--- src/rtl/regfile_exec_seq.sv ---
// Sequencing execute stage: reads two operands from the 8x16 regfile,
// runs a single-cycle ALU op or a 16-cycle shift-add multiply, writes back.
module regfile_exec_seq #(
    parameter int DATA_W = 16,
    parameter int ADDR_W = 3
) (
    input  logic              clk,
    input  logic              rst,
    input  logic              instr_valid,
    output logic              instr_ready,
    input  logic [3:0]        instr_op,
    input  logic [ADDR_W-1:0] instr_rd,
    input  logic [ADDR_W-1:0] instr_rs,
    input  logic [ADDR_W-1:0] instr_rt,
    input  logic [DATA_W-1:0] instr_imm,
    output logic [ADDR_W-1:0] RA_addr,
    output logic [ADDR_W-1:0] RB_addr,
    input  logic [DATA_W-1:0] RA_data,
    input  logic [DATA_W-1:0] RB_data,
    output logic [DATA_W-1:0] WR_data,
    output logic [ADDR_W-1:0] WR_addr,
    output logic              WEn,
    output logic              done,
    output logic              err,
    output logic              flag_z,
    output logic              flag_c
);

    typedef enum logic [1:0] {
        S_IDLE,
        S_READ,
        S_EXEC,
        S_WB
    } state_t;

    localparam logic [3:0] OP_ADD = 4'd0;
    localparam logic [3:0] OP_SUB = 4'd1;
    localparam logic [3:0] OP_AND = 4'd2;
    localparam logic [3:0] OP_OR  = 4'd3;
    localparam logic [3:0] OP_XOR = 4'd4;
    localparam logic [3:0] OP_SLL = 4'd5;
    localparam logic [3:0] OP_SRL = 4'd6;
    localparam logic [3:0] OP_MUL = 4'd7;
    localparam logic [3:0] OP_LDI = 4'd8;

    state_t              state_q, state_d;
    logic [3:0]          op_q, op_d;
    logic [ADDR_W-1:0]   rd_q, rd_d;
    logic [DATA_W-1:0]   imm_q, imm_d;
    logic [DATA_W-1:0]   a_q, a_d;
    logic [DATA_W-1:0]   b_q, b_d;
    logic [DATA_W-1:0]   r_q, r_d;
    logic                c_q, c_d;
    logic [3:0]          cnt_q, cnt_d;
    logic                ready_q, ready_d;
    logic [ADDR_W-1:0]   ra_q, ra_d;
    logic [ADDR_W-1:0]   rb_q, rb_d;
    logic [DATA_W-1:0]   wdata_q, wdata_d;
    logic [ADDR_W-1:0]   waddr_q, waddr_d;
    logic                wen_q, wen_d;
    logic                done_q, done_d;
    logic                err_q, err_d;
    logic                fz_q, fz_d;
    logic                fc_q, fc_d;

    logic [DATA_W-1:0]   res;
    logic                carry;
    logic [DATA_W:0]     sum;
    logic                legal;
    logic                finish;

    always_comb begin
        state_d = state_q;
        op_d    = op_q;
        rd_d    = rd_q;
        imm_d   = imm_q;
        a_d     = a_q;
        b_d     = b_q;
        r_d     = r_q;
        c_d     = c_q;
        cnt_d   = cnt_q;
        ready_d = ready_q;
        ra_d    = ra_q;
        rb_d    = rb_q;
        wdata_d = wdata_q;
        waddr_d = waddr_q;
        wen_d   = 1'b0;
        done_d  = 1'b0;
        err_d   = 1'b0;
        fz_d    = fz_q;
        fc_d    = fc_q;
        res     = '0;
        carry   = 1'b0;
        sum     = '0;
        legal   = (op_q <= OP_LDI);
        finish  = 1'b0;

        case (state_q)
            S_IDLE: begin
                if (instr_valid) begin
                    op_d    = instr_op;
                    rd_d    = instr_rd;
                    imm_d   = instr_imm;
                    ra_d    = instr_rs;
                    rb_d    = instr_rt;
                    ready_d = 1'b0;
                    state_d = S_READ;
                end
            end
            S_READ: begin
                a_d     = RA_data;
                b_d     = RB_data;
                r_d     = '0;
                cnt_d   = '0;
                state_d = S_EXEC;
            end
            S_EXEC: begin
                finish = 1'b1;
                unique case (op_q)
                    OP_ADD: begin
                        sum   = {1'b0, a_q} + {1'b0, b_q};
                        res   = sum[DATA_W-1:0];
                        carry = sum[DATA_W];
                    end
                    OP_SUB: begin
                        res   = a_q - b_q;
                        carry = (a_q < b_q);
                    end
                    OP_AND: res = a_q & b_q;
                    OP_OR:  res = a_q | b_q;
                    OP_XOR: res = a_q ^ b_q;
                    OP_SLL: res = a_q << b_q[3:0];
                    OP_SRL: res = a_q >> b_q[3:0];
                    OP_MUL: begin
                        // A shifts left, B shifts right; add A when B's LSB is set
                        res    = b_q[0] ? (r_q + a_q) : r_q;
                        a_d    = a_q << 1;
                        b_d    = b_q >> 1;
                        cnt_d  = cnt_q + 4'd1;
                        finish = (cnt_q == 4'd15);
                    end
                    OP_LDI: res = imm_q;
                    default: res = '0;
                endcase
                r_d = res;
                c_d = carry;
                if (finish) begin
                    state_d = S_WB;
                    done_d  = 1'b1;
                    err_d   = !legal;
                    wen_d   = legal;
                    if (legal) begin
                        waddr_d = rd_q;
                        wdata_d = res;
                    end
                end
            end
            S_WB: begin
                state_d = S_IDLE;
                ready_d = 1'b1;
                if (wen_q) begin
                    fz_d = (wdata_q == '0);
                    if (op_q == OP_ADD || op_q == OP_SUB) begin
                        fc_d = c_q;
                    end
                end
            end
            default: state_d = S_IDLE;
        endcase
    end

    always_ff @(posedge clk) begin
        if (rst) begin
            state_q <= S_IDLE;
            op_q    <= '0;
            rd_q    <= '0;
            imm_q   <= '0;
            a_q     <= '0;
            b_q     <= '0;
            r_q     <= '0;
            c_q     <= 1'b0;
            cnt_q   <= '0;
            ready_q <= 1'b1;
            ra_q    <= '0;
            rb_q    <= '0;
            wdata_q <= '0;
            waddr_q <= '0;
            wen_q   <= 1'b0;
            done_q  <= 1'b0;
            err_q   <= 1'b0;
            fz_q    <= 1'b0;
            fc_q    <= 1'b0;
        end else begin
            state_q <= state_d;
            op_q    <= op_d;
            rd_q    <= rd_d;
            imm_q   <= imm_d;
            a_q     <= a_d;
            b_q     <= b_d;
            r_q     <= r_d;
            c_q     <= c_d;
            cnt_q   <= cnt_d;
            ready_q <= ready_d;
            ra_q    <= ra_d;
            rb_q    <= rb_d;
            wdata_q <= wdata_d;
            waddr_q <= waddr_d;
            wen_q   <= wen_d;
            done_q  <= done_d;
            err_q   <= err_d;
            fz_q    <= fz_d;
            fc_q    <= fc_d;
        end
    end

    assign instr_ready = ready_q;
    assign RA_addr     = ra_q;
    assign RB_addr     = rb_q;
    assign WR_data     = wdata_q;
    assign WR_addr     = waddr_q;
    assign WEn         = wen_q;
    assign done        = done_q;
    assign err         = err_q;
    assign flag_z      = fz_q;
    assign flag_c      = fc_q;

endmodule

--- config.mk ---
export PLATFORM = asap7
export DESIGN_NAME = regfile_exec_seq
export DESIGN_NICKNAME = d
export VERILOG_FILES = /design/src/rtl/regfile_exec_seq.sv
export SDC_FILE = /design/constraint.sdc
export NUM_CORES = 1
export LEC_CHECK = 0
export ABC_AREA = 0
export BUFFER_PORTS_ARGS = -buffer_cell BUFx4_ASAP7_75t_R
export CORE_UTILIZATION = 55
export CORNER = BC
export CTS_CLUSTER_SIZE = 14
export DETAILED_ROUTE_END_ITERATION = 6
export PLACE_DENSITY_LB_ADDON = 0.25
export SLEW_MARGIN = 10
export SYNTH_ARGS = -nofsm -noshare
export SYNTH_HDL_FRONTEND = slang
export SYNTH_SLANG_ARGS = --single-unit
--- constraint.sdc ---
# times in ps, capacitances in fF
create_clock -name clk -period 340 [get_ports clk]
set_clock_uncertainty 15 [all_clocks]
set_input_delay 34 -clock clk [delete_from_list [all_inputs] [get_ports clk]]
set_output_delay 34 -clock clk [all_outputs]
set_load 3 [all_outputs]
==> results.cfg, run 1 <==
[clock_network]
path_clk_slew_ps = 29
clockBufferDepth = 2
cts_inserted_buffers = 9
clockRootBuffer = BUFx4
cts_tree = done
htree_levels = 3
clock_latency_ps = 55
clock-sinks = 109

[worst_setup_path]
crit_fanout = 9
cp.required_ps = 365
criticalPathCategory = reg2reg
end_kind = flop
worstPathArrival_ps = 370
startpoint_type = flop

[power]
power_frac_seq_pct = 31.9
p_int_mw = 1.13
power.total_mw = 1.89
clock_power_share_pct = 15.6
total_switching_power_uw = 751
power_density_mw_per_mm2 = 11500
sw_frac_of_total_pct = 39.8
cellLeakagePower_nw = 117
peakVddDrop_mv = 4.36
p_comb_share_pct = 52.5

[global_route]
track_usage_pct = 13.8
grt_pass1_vias = 10794
grt_overflow = 0
grt_pass1_wl_microns = 5740
grt_max_degree = 44

[outcome]
violations = setup timing
status = finished with violations

[logic_synthesis]
synth-compound-area-share_pct = 35.5
ys.flop_type = DFFHQNx1
synthAdderAreaFrac_pct = 3.32
async_flop_share_pct = 0
synth_area_leaders = DFFHQNx1, OA211x2, NAND2x1
syn_area_sq_um = 143
synth-simple-area-share_pct = 22.7
yosysMostFrequentCell = OA211x2
synth_comb_area_leader = compound AO/OA/AOI/OAI gates
synth_area_per_cell_sq_um = 0.121
yosys.area.top_type = DFFHQNx1
ys_seq_area_share_pct = 22.2
syn_inst = 1185
ys_ff_latch = 109
yosysWarnings = 1
ys_top_cells_by_count = OA211x2, NAND2x1, DFFHQNx1
synth_top_cell_area_share_pct = 22.2
synth_fp_nets = 1253
synth.distinct_cells = 46
synth_xor_area_share_pct = 8.12

[sta]
slew_violations = 0
fin_ws_ps = -4.70
max_freq_ghz = 2.90
finalSetupViolations = 3
grt_setup_unrepaired = yes
relSlewSlack_pct = 56.7
finalCriticalPeriod_ps = 345
finalHoldViolations = 0
post-route-period-util_pct = 101
worst_pin_slew_ps = 139

[finish]
nNetsFinal = 1425
area_growth_syn_to_layout_pct = 15.1
diodes = 0
fin_area_sq_um = 164
fin_cells = 1480
utilization_pct = 64.2
drive_gt1_share_pct = 52.5

[route]
wl_per_cell_microns = 2.56
wl_m3_microns = 1810
routed.top_layer = M5
avgViaCountPerCell = 8.31
wirelength_m2_microns = 1330
drc = 0
dr.pass1.iters = 4
antenna_left = 0
wirelength_microns = 3790
routed-via-count = 12299
drt_iter0_drc = 335
wl_m4_microns = 541

[floorplanning]
die_x_microns = 18.1
ios = 95
floorplan.die_area_sq_um = 328
initial_core_util_pct = 55.8
die_height_microns = 18.1
rows = 59
coreArea_sq_um = 256

[place]
portBuffers = 94
dp_slack_ps = -1.95
place_area_sq_um = 155
placed_cells = 1364
post-dp-hpwl_microns = 2890
gp_congestion = 0.654

[min_path]
hp-class = in2reg

[flow_run]
cap_violations = 0
power groups by stage:
stage               logic (mW)  clock network, mW  registers, mW
floorplan                0.822                  0          0.597
global placement         0.946                  0          0.620
detailed placement       0.951                  0          0.620
CTS                      0.974              0.291          0.601
global route              1.02              0.304          0.605
finish                   0.990              0.293          0.602
state kept, by name (all words and copies together), names as in the netlist, 4 cells and up:
signal	flops
a_q	16
r_q	16
op_q	4
imm_q	16
WR_data	16
cnt_q	4
b_q	16
placed cells by master, fill, tap and decap left out, drive strengths merged, types with 32 or more instances in the layout:
cell,n
OR2,56
INV,81
NOR2,35
OR3,33
OA21,62
XNOR2,46
AND2,54
NAND2,120
BUF,279
OA211,126
AO21,87
AOI211,32
DFFHQN,109
per-stage QoR:
| step | hold slack, ps | TNS (ps) |
|---|---|---|
| 6_report | 1.83 | -7.36 |
| 4_1_cts | 0.00881 | -4.33 |
| 2_1_floorplan | 21.8 | -70.9 |
| 5_1_grt | 0.979 | -29.9 |
| 3_5_place_dp | 23.0 | -2.76 |
| 3_3_place_gp | 23.2 | 0 |
final cells by class:
| type | count | area (sq um) |
|---|---|---|
| Fill cell | 1374 | 91.9 |
| Timing Repair Buffer | 270 | 24.0 |
| Sequential cell | 109 | 31.8 |
| Clock buffer | 9 | 0.919 |
| Inverter | 76 | 3.40 |
| Clock inverter | 7 | 1.27 |
| Tap cell | 118 | 3.44 |
| Multi-Input combinational cell | 891 | 99.7 |
routing by layer:
layer	vias up	GRT usage, %
M1	4564	-
M2	6599	32.8
M3	1034	27.4
M4	102	4.30
M5	0	2.87
M6	0	0
M7	-	0
worst max-delay path, stage by stage, from the launching register on:
cell      delay (ps)
DFFHQNx1          45
BUFx3             23
AND2x4            20
FAx1              20
MAJx2             26
OA211x2           29
OA211x2           28
AND4x1            17
OR3x1             27
MAJx2             23
MAJx2             20
OA211x2           23
AOI221x1          11
path summary, 6_finish.rpt:
path / endpoint / slack, ps / from / cells past startpoint
setup / recovery: c_q$_SDFFE_PP0P_ / -5 / a_q[0]$_SDFFE_PP0P_ / 12
hold / removal: b_q[7]$_SDFFE_PP0P_ / 2 / RB_data[7] / 4
setup reg to reg: c_q$_SDFFE_PP0P_ / -5 / a_q[0]$_SDFFE_PP0P_ / 12
hold reg to reg: r_q[15]$_SDFFE_PP0P_ / 24 / r_q[15]$_SDFFE_PP0P_ / 1
timing repair:
action | 4_1_cts | 5_1_grt
setup buffers | 2 | 7
hold buffers | 85 | 6
endpoints found under the setup margin | 3 | 7
pin swaps | 3 | 7
resized for setup | 0 | 0
hold endpoints to repair | 60 | 6
cells by family (layout without fill, tap and decap cells):
kind of cell,Yosys count,count (layout)
XOR/XNOR,72,72
AO/OA/AOI/OAI,425,425
adder cells (fa/ha/maj),34,34
buffers and inverters,185,362
AND/OR/NAND/NOR,360,360
flip-flops,109,109
(Power assumes the default switching activity.)
==> run 2: changes to the inputs <==
--- a/config.mk
+++ b/config.mk
@@ -5,9 +5,9 @@
 export SDC_FILE = /design/constraint.sdc
 export NUM_CORES = 1
 export LEC_CHECK = 0
-export ABC_AREA = 0
+export ABC_AREA = 1
 export BUFFER_PORTS_ARGS = -buffer_cell BUFx4_ASAP7_75t_R
-export CORE_UTILIZATION = 55
+export CORE_UTILIZATION = 56
 export CORNER = BC
 export CTS_CLUSTER_SIZE = 14
 export DETAILED_ROUTE_END_ITERATION = 6
==> results.cfg, run 2 <==
[global_route]
grt_overflow = 0
grt_pass1_wl_microns = 6460
grt_pass1_vias = 12021
grt_max_degree = 51
track_usage_pct = 14.3

[route]
antenna_left = 0
wirelength_microns = 4270
dr.pass1.iters = 5
drt_iter0_drc = 358
routed-via-count = 13372
drc = 0
wl_per_cell_microns = 2.53
avgViaCountPerCell = 7.93

[sta]
max_freq_ghz = 3.15
finalHoldViolations = 0
setup_tns_ps = 0
relSlewSlack_pct = 67.7
grt_setup_unrepaired = no
worst_pin_slew_ps = 103
hold_slack_ps = 2.22
fin_ws_ps = 22.1
slew_violations = 0
finalCriticalPeriod_ps = 318
post-route-period-util_pct = 93.5
finalSetupViolations = 0

[clock_network]
clock-sinks = 109
clockBufferDepth = 2
cts_resized = 0
clock_latency_ps = 56
cts_tree = done
cts_inserted_buffers = 9
path_clk_slew_ps = 31
clockRootBuffer = BUFx4
htree_levels = 3

[min_path]
hp-start = rst
whs_path_depth = 3
hp-class = in2reg
holdPathEnd = state_q[1]$_SDFFE_PP0P_

[logic_synthesis]
syn_inst = 1442
synth.distinct_cells = 44
synth_area_per_cell_sq_um = 0.111
synth_fp_nets = 1510
syn_area_sq_um = 161
async_flop_share_pct = 0
ys.flop_type = DFFHQNx1
yosys.area.top_type = DFFHQNx1
ys_ff_latch = 109
ys_seq_area_share_pct = 19.8
yosysMostFrequentCell = INVx1
ys_top_cells_by_count = INVx1, NAND2x1, NOR2x1
yosysWarnings = 1
synth_area_leaders = DFFHQNx1, NAND2x1, NOR2x1
synth_top_cell_area_share_pct = 19.8

[worst_setup_path]
max_stage_delay_ps = 57
worstPathArrival_ps = 344
crit_fanout = 5
worst_path_most_repeated_cell = NOR2x1
cp_slowest_cell = DFFHQNx1
path_cells = NOR2x1 -> FAx1 -> INVx1 -> FAx1 -> INVx1 -> NAND3x1 -> AOI21x1 -> NOR2x1 -> XOR2x2 -> AOI21x1 -> NAND2x1 -> NOR2x1 -> OAI21x1
reg2reg_to = r_q[11]$_SDFFE_PP0P_
crit_buf_inv = 2
worstSetupStartpoint = a_q[0]$_SDFFE_PP0P_
ff2ff_path_depth = 13
criticalPathCategory = reg2reg
r2r_slack_ps = 22
cpLargestDelayFamily = simple AND/OR/NAND/NOR gates
startpoint_type = flop
end_kind = flop
reg2reg_from = a_q[0]$_SDFFE_PP0P_
cp.required_ps = 366

[power]
power_density_mw_per_mm2 = 9870
cellLeakagePower_nw = 117
peakVddDrop_mv = 4.52
power.total_mw = 1.74

[place]
placed_cells = 1607
dp_slack_ps = 34.0
place_area_sq_um = 169
gp_congestion = 0.705
post-dp-hpwl_microns = 3390
portBuffers = 94

[finish]
mostFrequentLayoutCell = INVx1
fin_area_sq_um = 176
register_area_sq_um = 31.8
fin_cells = 1686
area_growth_syn_to_layout_pct = 9.78
nNetsFinal = 1625
n_fill_cell = 1583
layout_common_cells = INVx1, NAND2x1, NOR2x1
drive_gt1_share_pct = 30.0
diodes = 0
utilization_pct = 62.4
multi_input_area_sq_um = 113

[flow_run]
cap_violations = 0

[floorplanning]
coreArea_sq_um = 283
die_x_microns = 18.9
die_height_microns = 18.9
rows = 62
floorplan.die_area_sq_um = 359
initial_core_util_pct = 56.8
ios = 95

[outcome]
status = completed
==> run 2: changes by cell type after synthesis, moves of 26 or more <==
cell | previous run | this run
AND3x1 | 27 | 60
AO221x1 | 10 | 36
AOI211x1 | 32 | 3
AOI21x1 | 31 | 106
BUFx2 | 99 | 63
INVx1 | 74 | 171
MAJx2 | 30 | 3
NAND2x1 | 120 | 164
NOR2x1 | 35 | 159
OA211x2 | 126 | 39
OA21x2 | 62 | 88
OAI21x1 | 17 | 109
OR2x2 | 56 | 6
OR3x1 | 33 | 2
==> run 2: tightest hold or removal path, stage by stage <==
cell     delay, ps
BUFx2           10
BUFx4           28
AOI21x1          9
==> run 2: area by class of cell <==
type | instances | share of cell area (%)
clock buffer | 9 | 0.521
clock inverter | 7 | 0.851
inverter | 189 | 4.88
multi-input combinational | 1055 | 63.9
sequential | 109 | 18.0
tap | 124 | 2.05
timing repair buffer | 193 | 9.82
==> run 2: how the worst max path moves through the flow <==
stage,end,cells after the start,slack (ps)
floorplan,WR_data[11]$_SDFFE_PP0P_,16,5
finish,r_q[11]$_SDFFE_PP0P_,13,22
global route,r_q[11]$_SDFFE_PP0P_,13,13
CTS,r_q[11]$_SDFFE_PP0P_,13,29
detailed placement,WR_data[11]$_SDFFE_PP0P_,13,34
global placement,WR_data[11]$_SDFFE_PP0P_,13,40
==> run 2: logic make-up after synthesis <==
group / Yosys count / synth area share, %
flip-flops: 109 / 19.8
XOR/XNOR: 56 / 5.61
AND/OR/NAND/NOR: 475 / 27.6
AO/OA/AOI/OAI: 517 / 36.1
adder cells (fa/ha/maj): 7 / 0.753
buffers and inverters: 278 / 10.1
==> run 2: repair_timing <==
action | in CTS | in global routing
setup endpoints to repair | 0 | 0
hold buffers | 62 | 1
setup buffers | 0 | 0
endpoints found under the hold margin | 41 | 1
==> run 2: where the power goes <==
group	switching, mW	internal (mW)
combinational	0.507	0.347
clock	0.212	0.0888
sequential	0.0515	0.536
==> run 2: metal layers <==
layer | routed length (microns) | vias to the layer above | global-route usage (%)
M5 | 167 | 4 | 4.06
M6 | 4 | 2 | 0
M2 | 1480 | 7205 | 32.4
M7 | 3 | - | 0.109
M3 | 2120 | 983 | 29.8
M4 | 492 | 125 | 2.67
M1 | - | 5053 | -
==> run 3: changes to the inputs <==
--- a/config.mk
+++ b/config.mk
@@ -7,11 +7,13 @@
 export LEC_CHECK = 0
 export ABC_AREA = 1
 export BUFFER_PORTS_ARGS = -buffer_cell BUFx4_ASAP7_75t_R
-export CORE_UTILIZATION = 56
+export CORE_UTILIZATION = 60
 export CORNER = BC
+export CTS_CLUSTER_DIAMETER = 20
 export CTS_CLUSTER_SIZE = 14
 export DETAILED_ROUTE_END_ITERATION = 6
 export PLACE_DENSITY_LB_ADDON = 0.25
+export SETUP_SLACK_MARGIN = 40.0
 export SLEW_MARGIN = 10
 export SYNTH_ARGS = -nofsm -noshare
 export SYNTH_HDL_FRONTEND = slang
==> constraint.sdc (replaced) <==
# times in ps, capacitances in fF
create_clock -name clk -period 390 [get_ports clk]
set_clock_uncertainty 15 [all_clocks]
set_input_delay 39 -clock clk [delete_from_list [all_inputs] [get_ports clk]]
set_output_delay 39 -clock clk [all_outputs]
set_load 3 [all_outputs]
==> results.cfg, run 3 (synthesis results as in run 2) <==
[worst_setup_path]
crit_fanout = 5
cp_slowest_cell = DFFHQNx1
cpLargestDelayFamily = simple AND/OR/NAND/NOR gates
r2r_slack_ps = 72
worst_path_most_repeated_cell = NOR2x1
startpoint_type = flop
cp.required_ps = 416
max_stage_delay_ps = 58
criticalPathCategory = reg2reg
worstPathArrival_ps = 344
end_kind = flop
crit_buf_inv = 2
path_cells = NOR2x1 -> FAx1 -> INVx1 -> FAx1 -> INVx1 -> NAND3x1 -> AOI21x1 -> NOR2x1 -> XOR2x2 -> AOI21x1 -> NAND2x1 -> NOR2x1 -> OAI21x1

[outcome]
status = completed

[sta]
slew_violations = 0
setup_tns_ps = 0
worst_pin_slew_ps = 200
finalSetupViolations = 0
fin_ws_ps = 72.4
post-route-period-util_pct = 81.4
relSlewSlack_pct = 37.4
max_freq_ghz = 3.15
finalHoldViolations = 0
finalCriticalPeriod_ps = 318
grt_setup_unrepaired = no
hold_slack_ps = 1.16

[finish]
register_area_sq_um = 31.8
layout_common_cells = INVx1, NAND2x1, NOR2x1
mostFrequentLayoutCell = INVx1
diodes = 0
nNetsFinal = 1597
drive_gt1_share_pct = 28.7
area_growth_syn_to_layout_pct = 8.15
multi_input_area_sq_um = 113
n_fill_cell = 1407

[clock_network]
clock-sinks = 109
cts_inserted_buffers = 9
clock_latency_ps = 55
postCtsSetupRepairBufs = 0
path_clk_slew_ps = 32
htree_levels = 3
clockBufferDepth = 2
cts_resized = 0
clockRootBuffer = BUFx4
cts_tree = done

[route]
avgViaCountPerCell = 8.03
dr.pass1.iters = 4
wl_per_cell_microns = 2.58
antenna_left = 0
wirelength_microns = 4260
drc = 0
routed-via-count = 13276
drt_iter0_drc = 401

[place]
dp_slack_ps = 78.6
portBuffers = 94
gp_congestion = 0.639
post-dp-hpwl_microns = 3360

[power]
power_density_mw_per_mm2 = 8760
power.total_mw = 1.52
cellLeakagePower_nw = 115
peakVddDrop_mv = 4.21

[global_route]
grt_max_degree = 67
grt_pass1_vias = 12121
grt_pass1_wl_microns = 6410
grt_overflow = 0
track_usage_pct = 14.9

[floorplanning]
floorplan.die_area_sq_um = 337
die_x_microns = 18.4
rows = 60
initial_core_util_pct = 60.8
coreArea_sq_um = 264
ios = 95
die_height_microns = 18.4

[min_path]
hp-class = in2reg

[flow_run]
cap_violations = 0
[run 3: cell types whose count changed in the layout (fill, tap and decap cells not counted)]
cell	delta
BUFx3	-19
BUFx2	-8
BUFx24	+1
CKINVDCx8	-1
CKINVDCx9p33	-1
INVx3	-1
INVx5	+1
[run 3: area by class of cell]
class                      count  area share, %
sequential                   109           18.3
tap                          120           2.01
clock buffer                  11          0.822
clock inverter                 5          0.461
inverter                     189           4.96
multi-input combinational   1055           64.8
timing repair buffer         165           8.64
[run 3: final timing paths]
check	startpoint	to	cells past startpoint
setup / recovery	a_q[0]$_SDFFE_PP0P_	r_q[11]$_SDFFE_PP0P_	13
hold / removal	RB_data[15]	b_q[15]$_SDFFE_PP0P_	3
setup reg to reg	a_q[0]$_SDFFE_PP0P_	r_q[11]$_SDFFE_PP0P_	13
hold reg to reg	WR_addr[2]$_SDFFE_PP0P_	WR_addr[2]$_SDFFE_PP0P_	1
[run 3: through the flow]
| step | cell area (sq um) | util, % | std cells |
|---|---|---|---|
| 4_1_cts | 174 | 65.8 | 1654 |
| 6_report | 174 | 65.8 | 1654 |
| 2_1_floorplan | 161 | - | 1442 |
| 3_5_place_dp | 168 | 63.5 | 1584 |
| 5_1_grt | 174 | 65.8 | 1654 |
| 3_3_place_gp | 168 | 63.5 | 1584 |
[run 3: worst register-to-register path, stage by stage, from the launching register on]
cell	delay (ps)
DFFHQNx1	58
NOR2x1	24
FAx1	22
INVx1	17
FAx1	34
INVx1	23
NAND3x1	20
AOI21x1	12
NOR2x1	10
XOR2x2	25
AOI21x1	8
NAND2x1	13
NOR2x1	14
OAI21x1	10
[run 3: per-layer routing]
| layer | vias up | wire (microns) | global-route usage [%] | part of all wire, % |
|---|---|---|---|---|
| M7 | - | 0 | 0 | 0 |
| M6 | 0 | 0 | 0 | 0 |
| M5 | 0 | 179 | 4.07 | 4.2 |
| M4 | 142 | 510 | 4.03 | 12 |
| M3 | 1075 | 2130 | 31.4 | 50 |
| M2 | 7062 | 1440 | 32.6 | 34 |
| M1 | 4997 | - | - | - |
[run 3: power by group]
group	internal (mW)	total (mW)	switching [mW]
clock	0.106	0.273	0.167
combinational	0.297	0.731	0.434
sequential	0.467	0.518	0.0512
[run 3: timing repair]
action / CTS / global route
hold endpoints to repair: 32 / 0
hold buffers: 54 / 0
setup endpoints to repair: 0 / 0
